File: src/rtl/lut6_pkg.sv
// lut6_pkg: shared widths, write-FSM state type and beat-count helper for the LUT6 mask loader
package lut6_pkg;
  localparam int MASK_W = 64;
  localparam int LUT_IN_W = 6;
  typedef enum logic [1:0] {IDLE, LOAD, COMMIT} wr_state_e;
  function automatic int beats_per_mask(input int beat_w);
    return MASK_W / beat_w;
  endfunction
endpackage

File: src/rtl/lut6_mask_rd.sv
// lut6_mask_rd: registered 64:1 mask read; ports clk/rst_n, en (lookup strobe), hit (index in range), mask, din (LUT address) -> dout (held when en is low)
module lut6_mask_rd
  import lut6_pkg::*;
(
  input  logic                clk,
  input  logic                rst_n,
  input  logic                en,
  input  logic                hit,
  input  logic [MASK_W-1:0]   mask,
  input  logic [LUT_IN_W-1:0] din,
  output logic                dout
);
  always_ff @(posedge clk or negedge rst_n)
    if (!rst_n) dout <= 1'b0;
    else if (en) dout <= hit && mask[din];
endmodule

File: src/rtl/lut6_mask_loader.sv
// lut6_mask_loader: runtime-writable bank of 6-input LUT masks; ports: wr_* beat stream (valid/ready, idx on first beat, LSB-first data, last), lk_* registered lookup -> out_valid/out_dout, busy, sticky err_frame, commit_pulse
module lut6_mask_loader
  import lut6_pkg::*;
#(
  parameter int                NUM_LUTS   = 8,
  parameter int                BEAT_W     = 16,
  parameter logic [MASK_W-1:0] RESET_MASK = 64'h80000000_00000000,
  localparam int               IDX_W      = (NUM_LUTS > 1) ? $clog2(NUM_LUTS) : 1
) (
  input  logic                clk,
  input  logic                rst_n,
  input  logic                wr_valid,
  output logic                wr_ready,
  input  logic [IDX_W-1:0]    wr_idx,
  input  logic [BEAT_W-1:0]   wr_data,
  input  logic                wr_last,
  input  logic                lk_valid,
  input  logic [IDX_W-1:0]    lk_idx,
  input  logic [LUT_IN_W-1:0] lk_din,
  output logic                out_valid,
  output logic                out_dout,
  output logic                busy,
  output logic                err_frame,
  output logic                commit_pulse
);
  localparam int BPM = beats_per_mask(BEAT_W);
  localparam int CNT_W = (BPM > 1) ? $clog2(BPM) : 1;
  localparam logic [IDX_W:0] LUTS = (IDX_W + 1)'(NUM_LUTS);
  localparam logic [CNT_W-1:0] FINAL = CNT_W'(BPM - 1);
  wr_state_e state, next;
  logic run, acc, is_final, bad, lk_hit;
  logic [CNT_W-1:0] cnt, pos;
  logic [IDX_W-1:0] idx_q, lk_sel;
  logic [MASK_W-1:0] shadow, shadow_wr;
  logic [MASK_W-1:0] masks [NUM_LUTS];
  // run keeps wr_ready low while in reset and until the first edge after release
  assign acc = wr_valid && wr_ready;
  assign pos = (state == IDLE) ? '0 : cnt;
  assign is_final = pos == FINAL;
  // wr_last must coincide exactly with the final beat position
  assign bad = acc && (wr_last != is_final);
  always_comb begin
    shadow_wr = shadow;
    shadow_wr[pos*BEAT_W +: BEAT_W] = wr_data;
  end
  always_comb next = (state == COMMIT) ? IDLE : !acc ? state : bad ? IDLE : is_final ? COMMIT : LOAD;
  always_comb begin
    wr_ready = run && state != COMMIT;
    busy = state != IDLE;
    commit_pulse = state == COMMIT;
  end
  always_ff @(posedge clk or negedge rst_n)
    if (!rst_n) begin
      state <= IDLE;
      run <= 1'b0;
      cnt <= '0;
      idx_q <= '0;
      shadow <= '0;
      err_frame <= 1'b0;
    end else begin
      state <= next;
      run <= 1'b1;
      if (acc) cnt <= (next == LOAD) ? pos + CNT_W'(1) : '0;
      if (acc && state == IDLE) idx_q <= wr_idx;
      shadow <= (state == COMMIT || bad) ? '0 : acc ? shadow_wr : shadow;
      err_frame <= err_frame || bad;
    end
  always_ff @(posedge clk or negedge rst_n)
    if (!rst_n) for (int i = 0; i < NUM_LUTS; i++) masks[i] <= RESET_MASK;
    else if (state == COMMIT && {1'b0, idx_q} < LUTS) masks[idx_q] <= shadow;
  assign lk_hit = {1'b0, lk_idx} < LUTS;
  assign lk_sel = lk_hit ? lk_idx : '0;
  always_ff @(posedge clk or negedge rst_n)
    if (!rst_n) out_valid <= 1'b0;
    else out_valid <= lk_valid;
  lut6_mask_rd u_rd (
    .clk  (clk),
    .rst_n(rst_n),
    .en   (lk_valid),
    .hit  (lk_hit),
    .mask (masks[lk_sel]),
    .din  (lk_din),
    .dout (out_dout)
  );
endmodule

File: config.mk
export PLATFORM = ihp-sg13g2
export DESIGN_NAME = lut6_mask_loader
export DESIGN_NICKNAME = d
export VERILOG_FILES = /design/src/rtl/lut6_pkg.sv /design/src/rtl/lut6_mask_rd.sv /design/src/rtl/lut6_mask_loader.sv
export SDC_FILE = /design/constraint.sdc
export NUM_CORES = 1
export LEC_CHECK = 0
export ABC_AREA = 1
export BUFFER_PORTS_ARGS = -buffer_cell sg13g2_buf_2
export CAP_MARGIN = 30
export CORE_ASPECT_RATIO = 0.9
export CORE_MARGIN = 35
export CORE_UTILIZATION = 65
export DETAILED_ROUTE_END_ITERATION = 7
export GPL_TIMING_DRIVEN = 0
export PLACE_DENSITY = 0.86
export RECOVER_POWER = 25
export SLEW_MARGIN = 20
export SYNTH_ARGS = -nofsm -noshare
export SYNTH_HDL_FRONTEND = slang
export SYNTH_SLANG_ARGS = --single-unit
File: constraint.sdc
create_clock -name clk -period 2.8 [get_ports clk]
set_input_delay 0.56 -clock clk [delete_from_list [all_inputs] [get_ports clk]]
set_output_delay 0.56 -clock clk [all_outputs]
set_load 0.03 [all_outputs]
Word-level counts from Yosys, hierarchy flattened
Cells that the tools add are included.
W data, S select, Z words.
- output and inout bits: 6
- bits of input ports: 33
- logic and storage cells: 58
- flip-flop bits (word level): 587
- bitwise gates (word level): 2
- order comparisons: 4
- equality and inequality tests: 5
- $add $sub $neg: 2
- shift-type cells: 2
- reduce and logical (&&, ||, !) cells: 10
- mux-type cells: 17
- operators by type and width (kind ; number):
    $bwmux W512 ; 1
    $mux W64 ; 5
    $bmux W64 S3 ; 1
    $demux W64 S3 ; 1
    $bwmux W64 ; 1
    $shift A16 B34 Y64 const A ; 1
    $shiftx A16 B34 Y64 ; 1
    $neg A6 Y34 ; 1
    $mux W2 ; 6
    $ge A4 B4 Y1 const B ; 2
    $not A3 Y4 ; 2
    $lt A6 B7 Y1 const B ; 1
    $bmux W1 S6 ; 1
    $logic_and A1 B1 Y1 ; 5
    $eq A2 B2 Y1 const B ; 2
    $lt A4 B1 Y1 const B ; 1
    $reduce_bool A2 Y1 ; 2
    $add A2 B1 Y2 const B ; 1
    $eq A2 B1 Y1 const B ; 1
    $logic_not A2 Y1 ; 1
    $logic_or A1 B1 Y1 ; 2
    $ne A2 B2 Y1 const B ; 1
    $mux W1 ; 1
    $ne A1 B1 Y1 ; 1

Logic depth before layout (Yosys ltp)
Gate-level depths: netlist of run 1.
- depth in word-level cells: 10
- mapped depth: 17

By module
Synthesis of run 1 repeated with hierarchy kept, for this count alone.
- cell total of the unflattened synthesis: 3124
- area, all modules: 50901.2 um^2
- modules (own cells, without submodules) (module ; cells each ; times used ; sequential area each (um^2) ; area each (um^2)):
    lut6_mask_loader ; 2961 ; 1 ; 28707.4 ; 49275.5
    lut6_mask_rd ; 163 ; 1 ; 49.0 ; 1625.7

Least setup slack after synthesis of run 1
Ideal clock, no wire load.
- kind: input port to flip-flop
- start point: input lk_idx[2]
- end point: register u_rd.dout
- path buffers: 4
- stages: 16
- path slack: 1167 ps
- arrival time: 1514 ps
- path through: buf_8 inv_2 buf_8 buf_8 buf_2 nand2b_1 nand3_1 nand3_1 nand3_1 nand3_1 nand3_1 nand3_1 nand3_1 nand3_1 nand3_1 nand2_1
- cells in the longest elaborated chain, start to end: 6
- RTL lines (what ; RTL line ; text):
    start: declaration ; lut6_mask_loader.sv:18 ; input logic [IDX_W-1:0] lk_idx,
    $not A3 Y4 (not written as such) ; lut6_mask_loader.sv:81 ; .mask (masks[lk_sel]),
    $bmux W64 S3 ; lut6_mask_loader.sv:81 ;
    $mux W64 (not written as such) (2 in series) ; lut6_mask_loader.sv:81 ;
    $bmux W1 S6 ; lut6_mask_rd.sv:15 ; else if (en) dout <= hit && mask[din];
    $mux W1 (not written as such) ; lut6_mask_rd.sv:15 ;
    end signal: assignment ; lut6_mask_rd.sv:15 ;
    end: declaration ; lut6_mask_rd.sv:11 ; output logic dout
Every way passes these cells. The select of a mux whose other input is x is not followed.
A chain may end at the register's enable or synchronous reset.

Worst setup path in the final report of run 1
Ends and elaborated chain as after synthesis.

==> results of run 1 <==
-- stage by stage --
step,cells,cell area (um^2),setup slack [ns]
finish,3808,58800,-0.0462
CTS,3808,58900,0.0590
floorplan,3342,51700,1.17
global placement,3373,52000,-4.98
global route,3808,58800,0.0229
detailed placement,3710,54400,-0.563
-- worst paths after layout --
check                      slack, ns  cells past startpoint                    from                      to
max in group asynchronous       0.72                      8                   rst_n  shadow[32]$_DFFE_PN0P_
hold reg to reg                 0.29                      2  masks[348]$_DFFE_PN0P_  masks[348]$_DFFE_PN0P_
hold / removal                  0.29                      2  masks[348]$_DFFE_PN0P_  masks[348]$_DFFE_PN0P_
setup / recovery               -0.05                     19               lk_idx[2]   u_rd.dout$_DFFE_PN0P_
min in group asynchronous       0.98                      4                   rst_n  masks[505]$_DFFE_PN0P_
setup reg to reg                0.56                     11      state[1]$_DFF_PN0_  masks[298]$_DFFE_PN0P_
-- critical path: stages --
cell and delay, ns:
buf_8 0.07, inv_2 0.03, buf_8 0.06, buf_1 0.22, buf_8 0.15, buf_1 0.27, buf_2 0.21, buf_2 0.25
nand2_1 0.11, nand3_1 0.08, nand3b_1 0.13, nand3_1 0.08, nand3_1 0.11, nand3_1 0.08, nand3_1 0.18, nand3_1 0.14
nand3_1 0.16, nand3_1 0.08, nand2_1 0.05
-- cell families after synthesis --
group	count (synthesis)	synth area share [%]
other	1	0.0140
muxes	2	0.0702
DFF	587	55.6
and+or+nand+nor	1413	22.3
AOI/OAI and AO/OA	779	13.7
buffers and inverters	560	8.31
-- routing by layer --
metal / GRT usage, % / up-vias / part of all wire [%]
Metal2: 35.7 / 13295 / 36
Metal1: - / 12248 / -
Metal3: 25.9 / 3177 / 40
Metal4: 8.80 / 589 / 20
Metal5: 1.37 / - / 4.0
-- registers in the layout, summed over array words and instances, names as in the netlist --
| name | count |
|---|---|
| shadow | 64 |
| cnt | 2 |
| masks | 512 |
| state | 2 |
| u_rd.dout | 1 |
| err_frame | 1 |
| run | 1 |
| out_valid | 1 |
| idx_q | 3 |
-- Yosys cell counts --
master,count
nand2_1,723
o21ai_1,607
dfrbpq_1,587
nand3_1,333
inv_1,254
a21oi_1,170
buf_1,170
nand2b_1,145
nor2_1,113
buf_2,85
nand2_2,53
nand3b_1,25
buf_4,22
buf_8,17
nor3_1,10
inv_2,5
nor2_2,5
inv_4,4
nor2b_2,3
buf_16,2
mux2_1,2
or2_1,2
a21o_1,1
a22oi_1,1
inv_8,1
nor2b_1,1
tiehi,1
-- where the power goes --
part           internal (W)  switching, W
clock network       0.00508       0.00262
registers            0.0116     0.0000667
logic              0.000349       0.00103
-- final cells by class --
cell class / count / area (um^2)
buffer: 296 / 2810
fill: 3206 / 19800
tie: 1 / 7.26
clock buffer: 98 / 4450
inverter: 264 / 1470
sequential: 587 / 28800
multi-input combinational: 2194 / 18600
timing repair buffer: 368 / 2750
-- timing repair --
item | in CTS | in global routing
pin swaps | 0 | 0
gates resized for setup | 5 | 11
endpoints found under the setup margin | 1 | 1
==> reports/metrics.yaml, run 1 <==
hpwl_um: 130000
ant_nets: 0
clock_skew_ns: 0.00995
drv_cap: 0
finalCriticalPeriod_ns: 2.85
numCtsBuffers: 91
worstPathArrival_ns: 3.05
p_leak_nw: 1660
cp_data_required_time_ns: 3.01
power.total_w: 0.0207
finalCritPeriodShare_pct: 102
final_nets: 3836
wl_um: 172000
syn_to_final_growth_pct: 13.9
wl_metal3_um: 69100
synthCells: 3342
synth-seq-cells: 587
wl_metal2_um: 61200
layout_common_cells: "nand2_1, o21ai_1, dfrbpq_1"
hold_viol: 0
synthesis.area_um2: 51700
grt_max_degree: 17
grt-ovfl-total: 0
synth.yosys.warnings: 1
slew_viol_final: 0
powerDensity_nw_per_um2: 352
clockBufferDepth: 3
cts_tree: "built"
hold_path_class: "reg2reg"
drt_iter0_drc: 3620
ys_seq_area_share_pct: 55.6
synth_top_area_cell: "dfrbpq_1"
core_area_um2: 78600
path_clk_slew_ns: 0.02
io_buffers: 31
wl_metal4_um: 35200
gp_congestion: 0.587
status: "finished, violations left"
wire_per_inst_um: 45.2
max_slew_margin_pct: 76.9
worst_slew_pin_slew_ns: 0.579
worst_slack_ns: -0.0462
path_max_fanout: 8
setup_tns_ns: -0.0462
rsz0062_at_grt: "false"
row_count: 70
route.vias.total: 29309
hold_buffers: 0
via_per_inst: 7.70
htreeDepth: 4
syn-num-nets: 3375
drive_above_1_share_pct: 8.64
violations: "max-fanout violations, negative setup slack"
root_buffer: "buf_16"
die_x_um: 367
dr.pass1.iters: 6
start_kind: "input pin"
clock.fmax_ghz: 0.351
grt_usage_pct: 17.5
fin_util_pct: 74.9
cts_setup_buffers: 0
clock-sinks: 587
antenna_cells: 0
die_area_um2: 124000
syn-mean-instance-area_um2: 15.5
num_io_pins: 39
synth_top_area_share_pct: 55.6
synth_area_leaders: "dfrbpq_1, o21ai_1, nand2_1"
fanout_violations: 1
layout_commonest_cell: "nand2_1"
antenna_found_initial: 1
grt_pass1_vias: 27125
path_class: "in2reg"
ir_drop_uv: 12600
holdWs_ns: 0.289
start_util_pct: 65.7
drc: 0
yosys.cell_types.count: 27
grt_first_pass_wirelength_um: 238000
cp-end-kind: "flip-flop"
nWellTaps: 0
die_h_um: 337
setup_viol: 1
clk_latency_ns: 0.33
Power figures use the tool's default switching activity.
==> inputs of run 2 (changes only) <==
--- a/config.mk
+++ b/config.mk
@@ -6,12 +6,12 @@
 export NUM_CORES = 1
 export LEC_CHECK = 0
 export ABC_AREA = 1
-export BUFFER_PORTS_ARGS = -buffer_cell sg13g2_buf_2
 export CAP_MARGIN = 30
 export CORE_ASPECT_RATIO = 0.9
 export CORE_MARGIN = 35
 export CORE_UTILIZATION = 65
 export DETAILED_ROUTE_END_ITERATION = 7
+export DONT_BUFFER_PORTS = 1
 export GPL_TIMING_DRIVEN = 0
 export PLACE_DENSITY = 0.86
 export RECOVER_POWER = 25
==> reports/metrics.yaml, run 2 (synthesis gave the netlist of run 1 again) <==
status: "finished, violations left"
violations: "max-fanout violations, negative setup slack"
start_util_pct: 65.7  # unchanged
ant_nets: 0  # unchanged
worst_slack_ns: -0.0773  # -0.0311 ns
reg_top3: "masks: 512 flops, shadow: 64 flops, idx_q: 3 flops"
htreeDepth: 4  # unchanged
ir_drop_uv: 11100  # -12%
grt_first_pass_wirelength_um: 230000  # -3.3%
cp-end-kind: "flip-flop"
wl_um: 166000  # -3.7%
clock-sinks: 587  # unchanged
max_slew_margin_pct: 45.2  # -32 points
nWellTaps: 0  # unchanged
worstPathArrival_ns: 3.09  # +0.04 ns
drc: 0  # unchanged
path_max_fanout: 9  # +1
cp_data_required_time_ns: 3.01  # about the same
finalCritPeriodShare_pct: 103  # +1.1 points
clock_skew_ns: 0.0115  # +0.00158 ns
layout_common_cells: "nand2_1, o21ai_1, dfrbpq_1"
drive_above_1_share_pct: 8.52  # -0.12 points
setup_viol: 1  # unchanged
fanout_violations: 3  # +2
wire_per_inst_um: 45.2  # -0.21%
design_area_um2: 57900  # -1.7%
top_register: "masks"
hold_buffers: 0  # unchanged
powerDensity_nw_per_um2: 356  # +1.1%
antenna_found_initial: 0  # -1
slew_viol_final: 0  # unchanged
dr.pass1.iters: 6  # unchanged
gp_congestion: 0.569  # -3.1%
die_h_um: 337  # unchanged
die_x_um: 367  # unchanged
io_buffers: 0  # -100%
layout_commonest_cell: "nand2_1"
grt_pass1_vias: 26345  # -2.9%
via_per_inst: 7.73  # +0.49%
worst_slew_pin_slew_ns: 1.37  # +0.795 ns
largest_register_ffs: 512  # unchanged
stdcell_count: 3674  # -3.5%
hpwl_um: 124000  # -5.0%
clock.fmax_ghz: 0.348  # -1.1%
final_nets: 3701  # -3.5%
drv_cap: 0  # unchanged
grt-ovfl-total: 0  # unchanged
start_kind: "input pin"
clk_latency_ns: 0.34  # about the same
p_leak_nw: 1720  # +3.4%
holdWs_ns: 0.263  # -0.0255 ns
root_buffer: "buf_16"
hold_path_class: "in2reg"
cts_tree: "built"
syn_to_final_growth_pct: 12.0
route.vias.total: 28416  # -3.0%
cts_setup_buffers: 0  # unchanged
fin_util_pct: 73.6  # -1.2 points
path_clk_slew_ns: 0.02  # about the same
drt_iter0_drc: 3746  # +3.5%
grt_usage_pct: 16.9  # -0.59 points
finalCriticalPeriod_ns: 2.88  # +0.0311 ns
grt_max_degree: 588  # +571
hold_viol: 0  # unchanged
post_dp_cell_area_um2: 53400  # -1.9%
numCtsBuffers: 91  # unchanged
row_count: 70  # unchanged
core_area_um2: 78600  # unchanged
placedCellCount: 3574  # -3.7%
path_class: "in2reg"
clockBufferDepth: 3  # unchanged
setup_tns_ns: -0.0773  # -0.0311 ns
num_io_pins: 39  # unchanged
die_area_um2: 124000  # unchanged
## run 2: changes by cell type in the layout (fill, tap and decap cells not counted), sizes merged
cell / change
buf: -135
antennanp: +1
## run 2: path summary, 6_finish.rpt
check,from,endpoint,slack (ns),cells past startpoint
setup / recovery,lk_idx[0],u_rd.dout$_DFFE_PN0P_,-0.08,19
hold / removal,lk_valid,out_valid$_DFF_PN0_,0.26,0
setup reg to reg,state[1]$_DFF_PN0_,masks[300]$_DFFE_PN0P_,0.38,11
hold reg to reg,masks[445]$_DFFE_PN0P_,masks[445]$_DFFE_PN0P_,0.29,2
max in group asynchronous,rst_n,masks[198]$_DFFE_PN0P_,0.89,1
min in group asynchronous,rst_n,masks[380]$_DFFE_PN0P_,0.42,0
## run 2: layout make-up
type,instances,area [um^2]
multi-input cells,2194,18600
plain buffers,296,2820
inverters,264,1480
fillers,3222,20700
flip-flops and latches,587,28800
repair buffers,233,1750
clock buffers,98,4450
tie cells,1,7.26
diodes,1,5.44
## run 2: through the flow
stage | power (W) | setup WS, ns
final | 0.0206 | -0.0773
after global routing | 0.0208 | -0.0238
after CTS | 0.0204 | 0.00187
after floorplan | 0.0124 | 1.17
after detailed placement | 0.0129 | -0.553
after global placement | 0.0128 | 0.396
## run 2: repair_timing
action	CTS	global route
endpoints found under the hold margin	0	0
setup endpoints to repair	1	1
gates resized for setup	4	15
## run 2: critical path, cell delays in order
cell and delay, ns:
buf_4 0.07, buf_1 0.21, inv_2 0.08, buf_8 0.09, buf_2 0.19, buf_2 0.17
buf_1 0.39, o21ai_1 0.12, o21ai_1 0.13, nand2_1 0.07, nand2_1 0.06, nand2_1 0.09
nand2_1 0.05, nand3_1 0.17, nand3_1 0.10, nand3_1 0.22, nand3_1 0.15, nand3_1 0.11
nand2_1 0.04
## run 2: report_power, final
group | total [W] | switching (W) | internal [W]
combinational | 0.00124 | 0.000924 | 0.000319
sequential | 0.0117 | 0.0000695 | 0.0116
clock | 0.00769 | 0.00261 | 0.00508
## run 2: metal layers
metal	global-route usage [%]	share of wire, %	routed length [um]	up-vias
Metal1	-	-	-	11968
Metal2	35.2	35	58800	12941
Metal3	25.1	41	67300	3063
Metal4	7.53	20	33400	444
Metal5	1.43	3.8	6300	-
==> inputs of run 3 (changes only) <==
--- a/config.mk
+++ b/config.mk
@@ -8,7 +8,6 @@
 export ABC_AREA = 1
 export CAP_MARGIN = 30
 export CORE_ASPECT_RATIO = 0.9
-export CORE_MARGIN = 35
 export CORE_UTILIZATION = 65
 export DETAILED_ROUTE_END_ITERATION = 7
 export DONT_BUFFER_PORTS = 1
==> reports/metrics.yaml, run 3 (synthesis gave the netlist of run 1 again) <==
drt_iter0_drc: 3999  # +6.8%
antenna_found_initial: 0  # unchanged
cp_slowest_cell: "buf_1"
gp_congestion: 0.583  # +2.5%
reg2reg_to: "shadow[22]$_DFFE_PN0P_"
reg2reg_from: "state[1]$_DFF_PN0_"
drive_above_1_share_pct: 8.06  # -0.46 points
wl_um: 165000  # -0.43%
largest_register_ffs: 512  # unchanged
path_buf_inv: 8  # +1
wire_per_inst_um: 45.0  # -0.40%
path_class: "in2reg"
start_util_pct: 65.8  # +0.11 points
worst_slack_ns: -0.0187  # +0.0586 ns
pre_cts_ws_ns: -0.622  # -0.0689 ns
rrSetupSlack_ns: 0.10  # -0.28 ns
grt_usage_pct: 20.8  # +3.9 points
via_per_inst: 7.75  # +0.22%
clock_skew_ns: 0.00681  # -0.00473 ns
cts_tree: "built"
hold_buffers: 0  # unchanged
p_leak_nw: 1710  # -0.35%
syn_to_final_growth_pct: 11.9  # about the same
fillers: 3223  # +0.031%
path_max_fanout: 8  # -1
fanout_violations: 2  # -1
violations: "max-capacitance violations, max-fanout violations, negative setup slack"
clock-sinks: 587  # unchanged
num_io_pins: 39  # unchanged
crit_end: "u_rd.dout$_DFFE_PN0P_"
grt_max_degree: 588  # unchanged
setup_viol: 1  # unchanged
rsz0062_at_grt: "false"
ff_latch_area_um2: 28800  # unchanged
status: "finished, violations left"
clk_latency_ns: 0.33  # about the same
worst_path_most_repeated_cell: "nand3_1"
die_area_um2: 100000  # -19%
path_clk_slew_ns: 0.02  # about the same
drc: 0  # unchanged
cp_data_required_time_ns: 3.00  # about the same
powerDensity_nw_per_um2: 357  # +0.22%
fin_util_pct: 73.7  # about the same
setup_tns_ns: -0.0187  # +0.0586 ns
row_count: 70  # unchanged
ir_drop_uv: 7530  # -32%
worst_slew_pin_slew_ns: 1.74  # +0.362 ns
reg_top3: "masks: 512 flops, shadow: 64 flops, idx_q: 3 flops"
post_dp_cell_area_um2: 53400  # unchanged
crit_start: "lk_idx[2]"
final_nets: 3701  # unchanged
nWellTaps: 0  # unchanged
drv_cap: 1  # +1
antenna_cells: 0  # -1
numCtsBuffers: 91  # unchanged
route.vias.total: 28472  # +0.20%
cp-end-kind: "flip-flop"
clockBufferDepth: 3  # unchanged
worstPathArrival_ns: 3.02  # -0.07 ns
dr.pass1.iters: 6  # unchanged
die_h_um: 302  # -10%
clock.fmax_ghz: 0.355  # +2.1%
die_x_um: 332  # -9.5%
multi_input_area_um2: 18600  # about the same
top_register: "masks"
root_buffer: "buf_16"
grt_pass1_vias: 26102  # -0.92%
hold_viol: 0  # unchanged
design_area_um2: 57800  # about the same
cpLargestDelayFamily: "buffers and inverters"
grt-ovfl-total: 0  # unchanged
layout_common_cells: "nand2_1, o21ai_1, dfrbpq_1"
path_cells: "buf_8, inv_2, buf_8, buf_1, buf_8, buf_1, buf_2, buf_1, nand2_1, nand3_1, nand3_1, nand3_1, nand3_1, nand3_1, nand3_1, nand3_1, nand3_1, nand3_1, nand2_1"
finalCriticalPeriod_ns: 2.82  # -0.0586 ns
io_buffers: 0  # unchanged
start_kind: "input pin"
layout_commonest_cell: "nand2_1"
slew_viol_final: 0  # unchanged
hold_path_class: "in2reg"
grt_first_pass_wirelength_um: 229000  # -0.66%
ant_nets: 0  # unchanged
htreeDepth: 4  # unchanged
max_slew_margin_pct: 30.8  # -14 points
worstHoldStart: "lk_valid"
cp.depth: 19  # unchanged
reg2reg_depth: 14  # +3
cpPeakStageDelay_ns: 0.38  # about the same
finalCritPeriodShare_pct: 101  # -2.1 points
core_area_um2: 78500  # -0.16%
hpwl_um: 122000  # -0.89%
## run 3: final cells by class
type	count	share of cell area (%)
multi-input combinational	2194	32.2
buffer	296	4.84
clock buffer	98	7.69
inverter	264	2.55
sequential	587	49.7
tie	1	0.0126
timing repair buffer	233	3.01
## run 3: what timing repair did
action / CTS / global route
setup buffers: 0 / 0
endpoints found under the setup margin: 1 / 1
resized for setup: 6 / 9
## run 3: layer usage
| layer | up-vias | routed length [um] | part of all wire, % | GRT usage, % |
|---|---|---|---|---|
| Metal3 | 3022 | 68900 | 42 | 32.0 |
| Metal5 | - | 5670 | 3.4 | 1.36 |
| Metal2 | 13038 | 59300 | 36 | 43.1 |
| Metal4 | 436 | 31400 | 19 | 8.30 |
| Metal1 | 11976 | - | - | - |
## run 3: how the worst min path moves through the flow
stage	slack [ns]	end	depth (start not counted)
6_report	0.27	out_valid$_DFF_PN0_	0
5_1_grt	0.23	out_valid$_DFF_PN0_	0
4_1_cts	0.24	out_valid$_DFF_PN0_	0
3_5_place_dp	0.28	masks[65]$_DFFE_PN0P_	2
3_3_place_gp	0.27	masks[427]$_DFFE_PN0P_	2
2_1_floorplan	0.27	masks[102]$_DFFE_PN0P_	2
## run 3: power by group
part	internal, W	total (W)	switching [W]
Sequential	0.0116	0.0117	0.0000672
Combinational	0.000318	0.00126	0.000946
Clock	0.00508	0.00770	0.00262
## run 3: metrics by stage
stage | std cells | power (W) | hold WS, ns
after floorplan | 3342 | 0.0124 | 0.266
after global placement | 3342 | 0.0128 | 0.275
after detailed placement | 3574 | 0.0129 | 0.280
after CTS | 3672 | 0.0204 | 0.243
after global routing | 3673 | 0.0208 | 0.225
final | 3673 | 0.0206 | 0.267
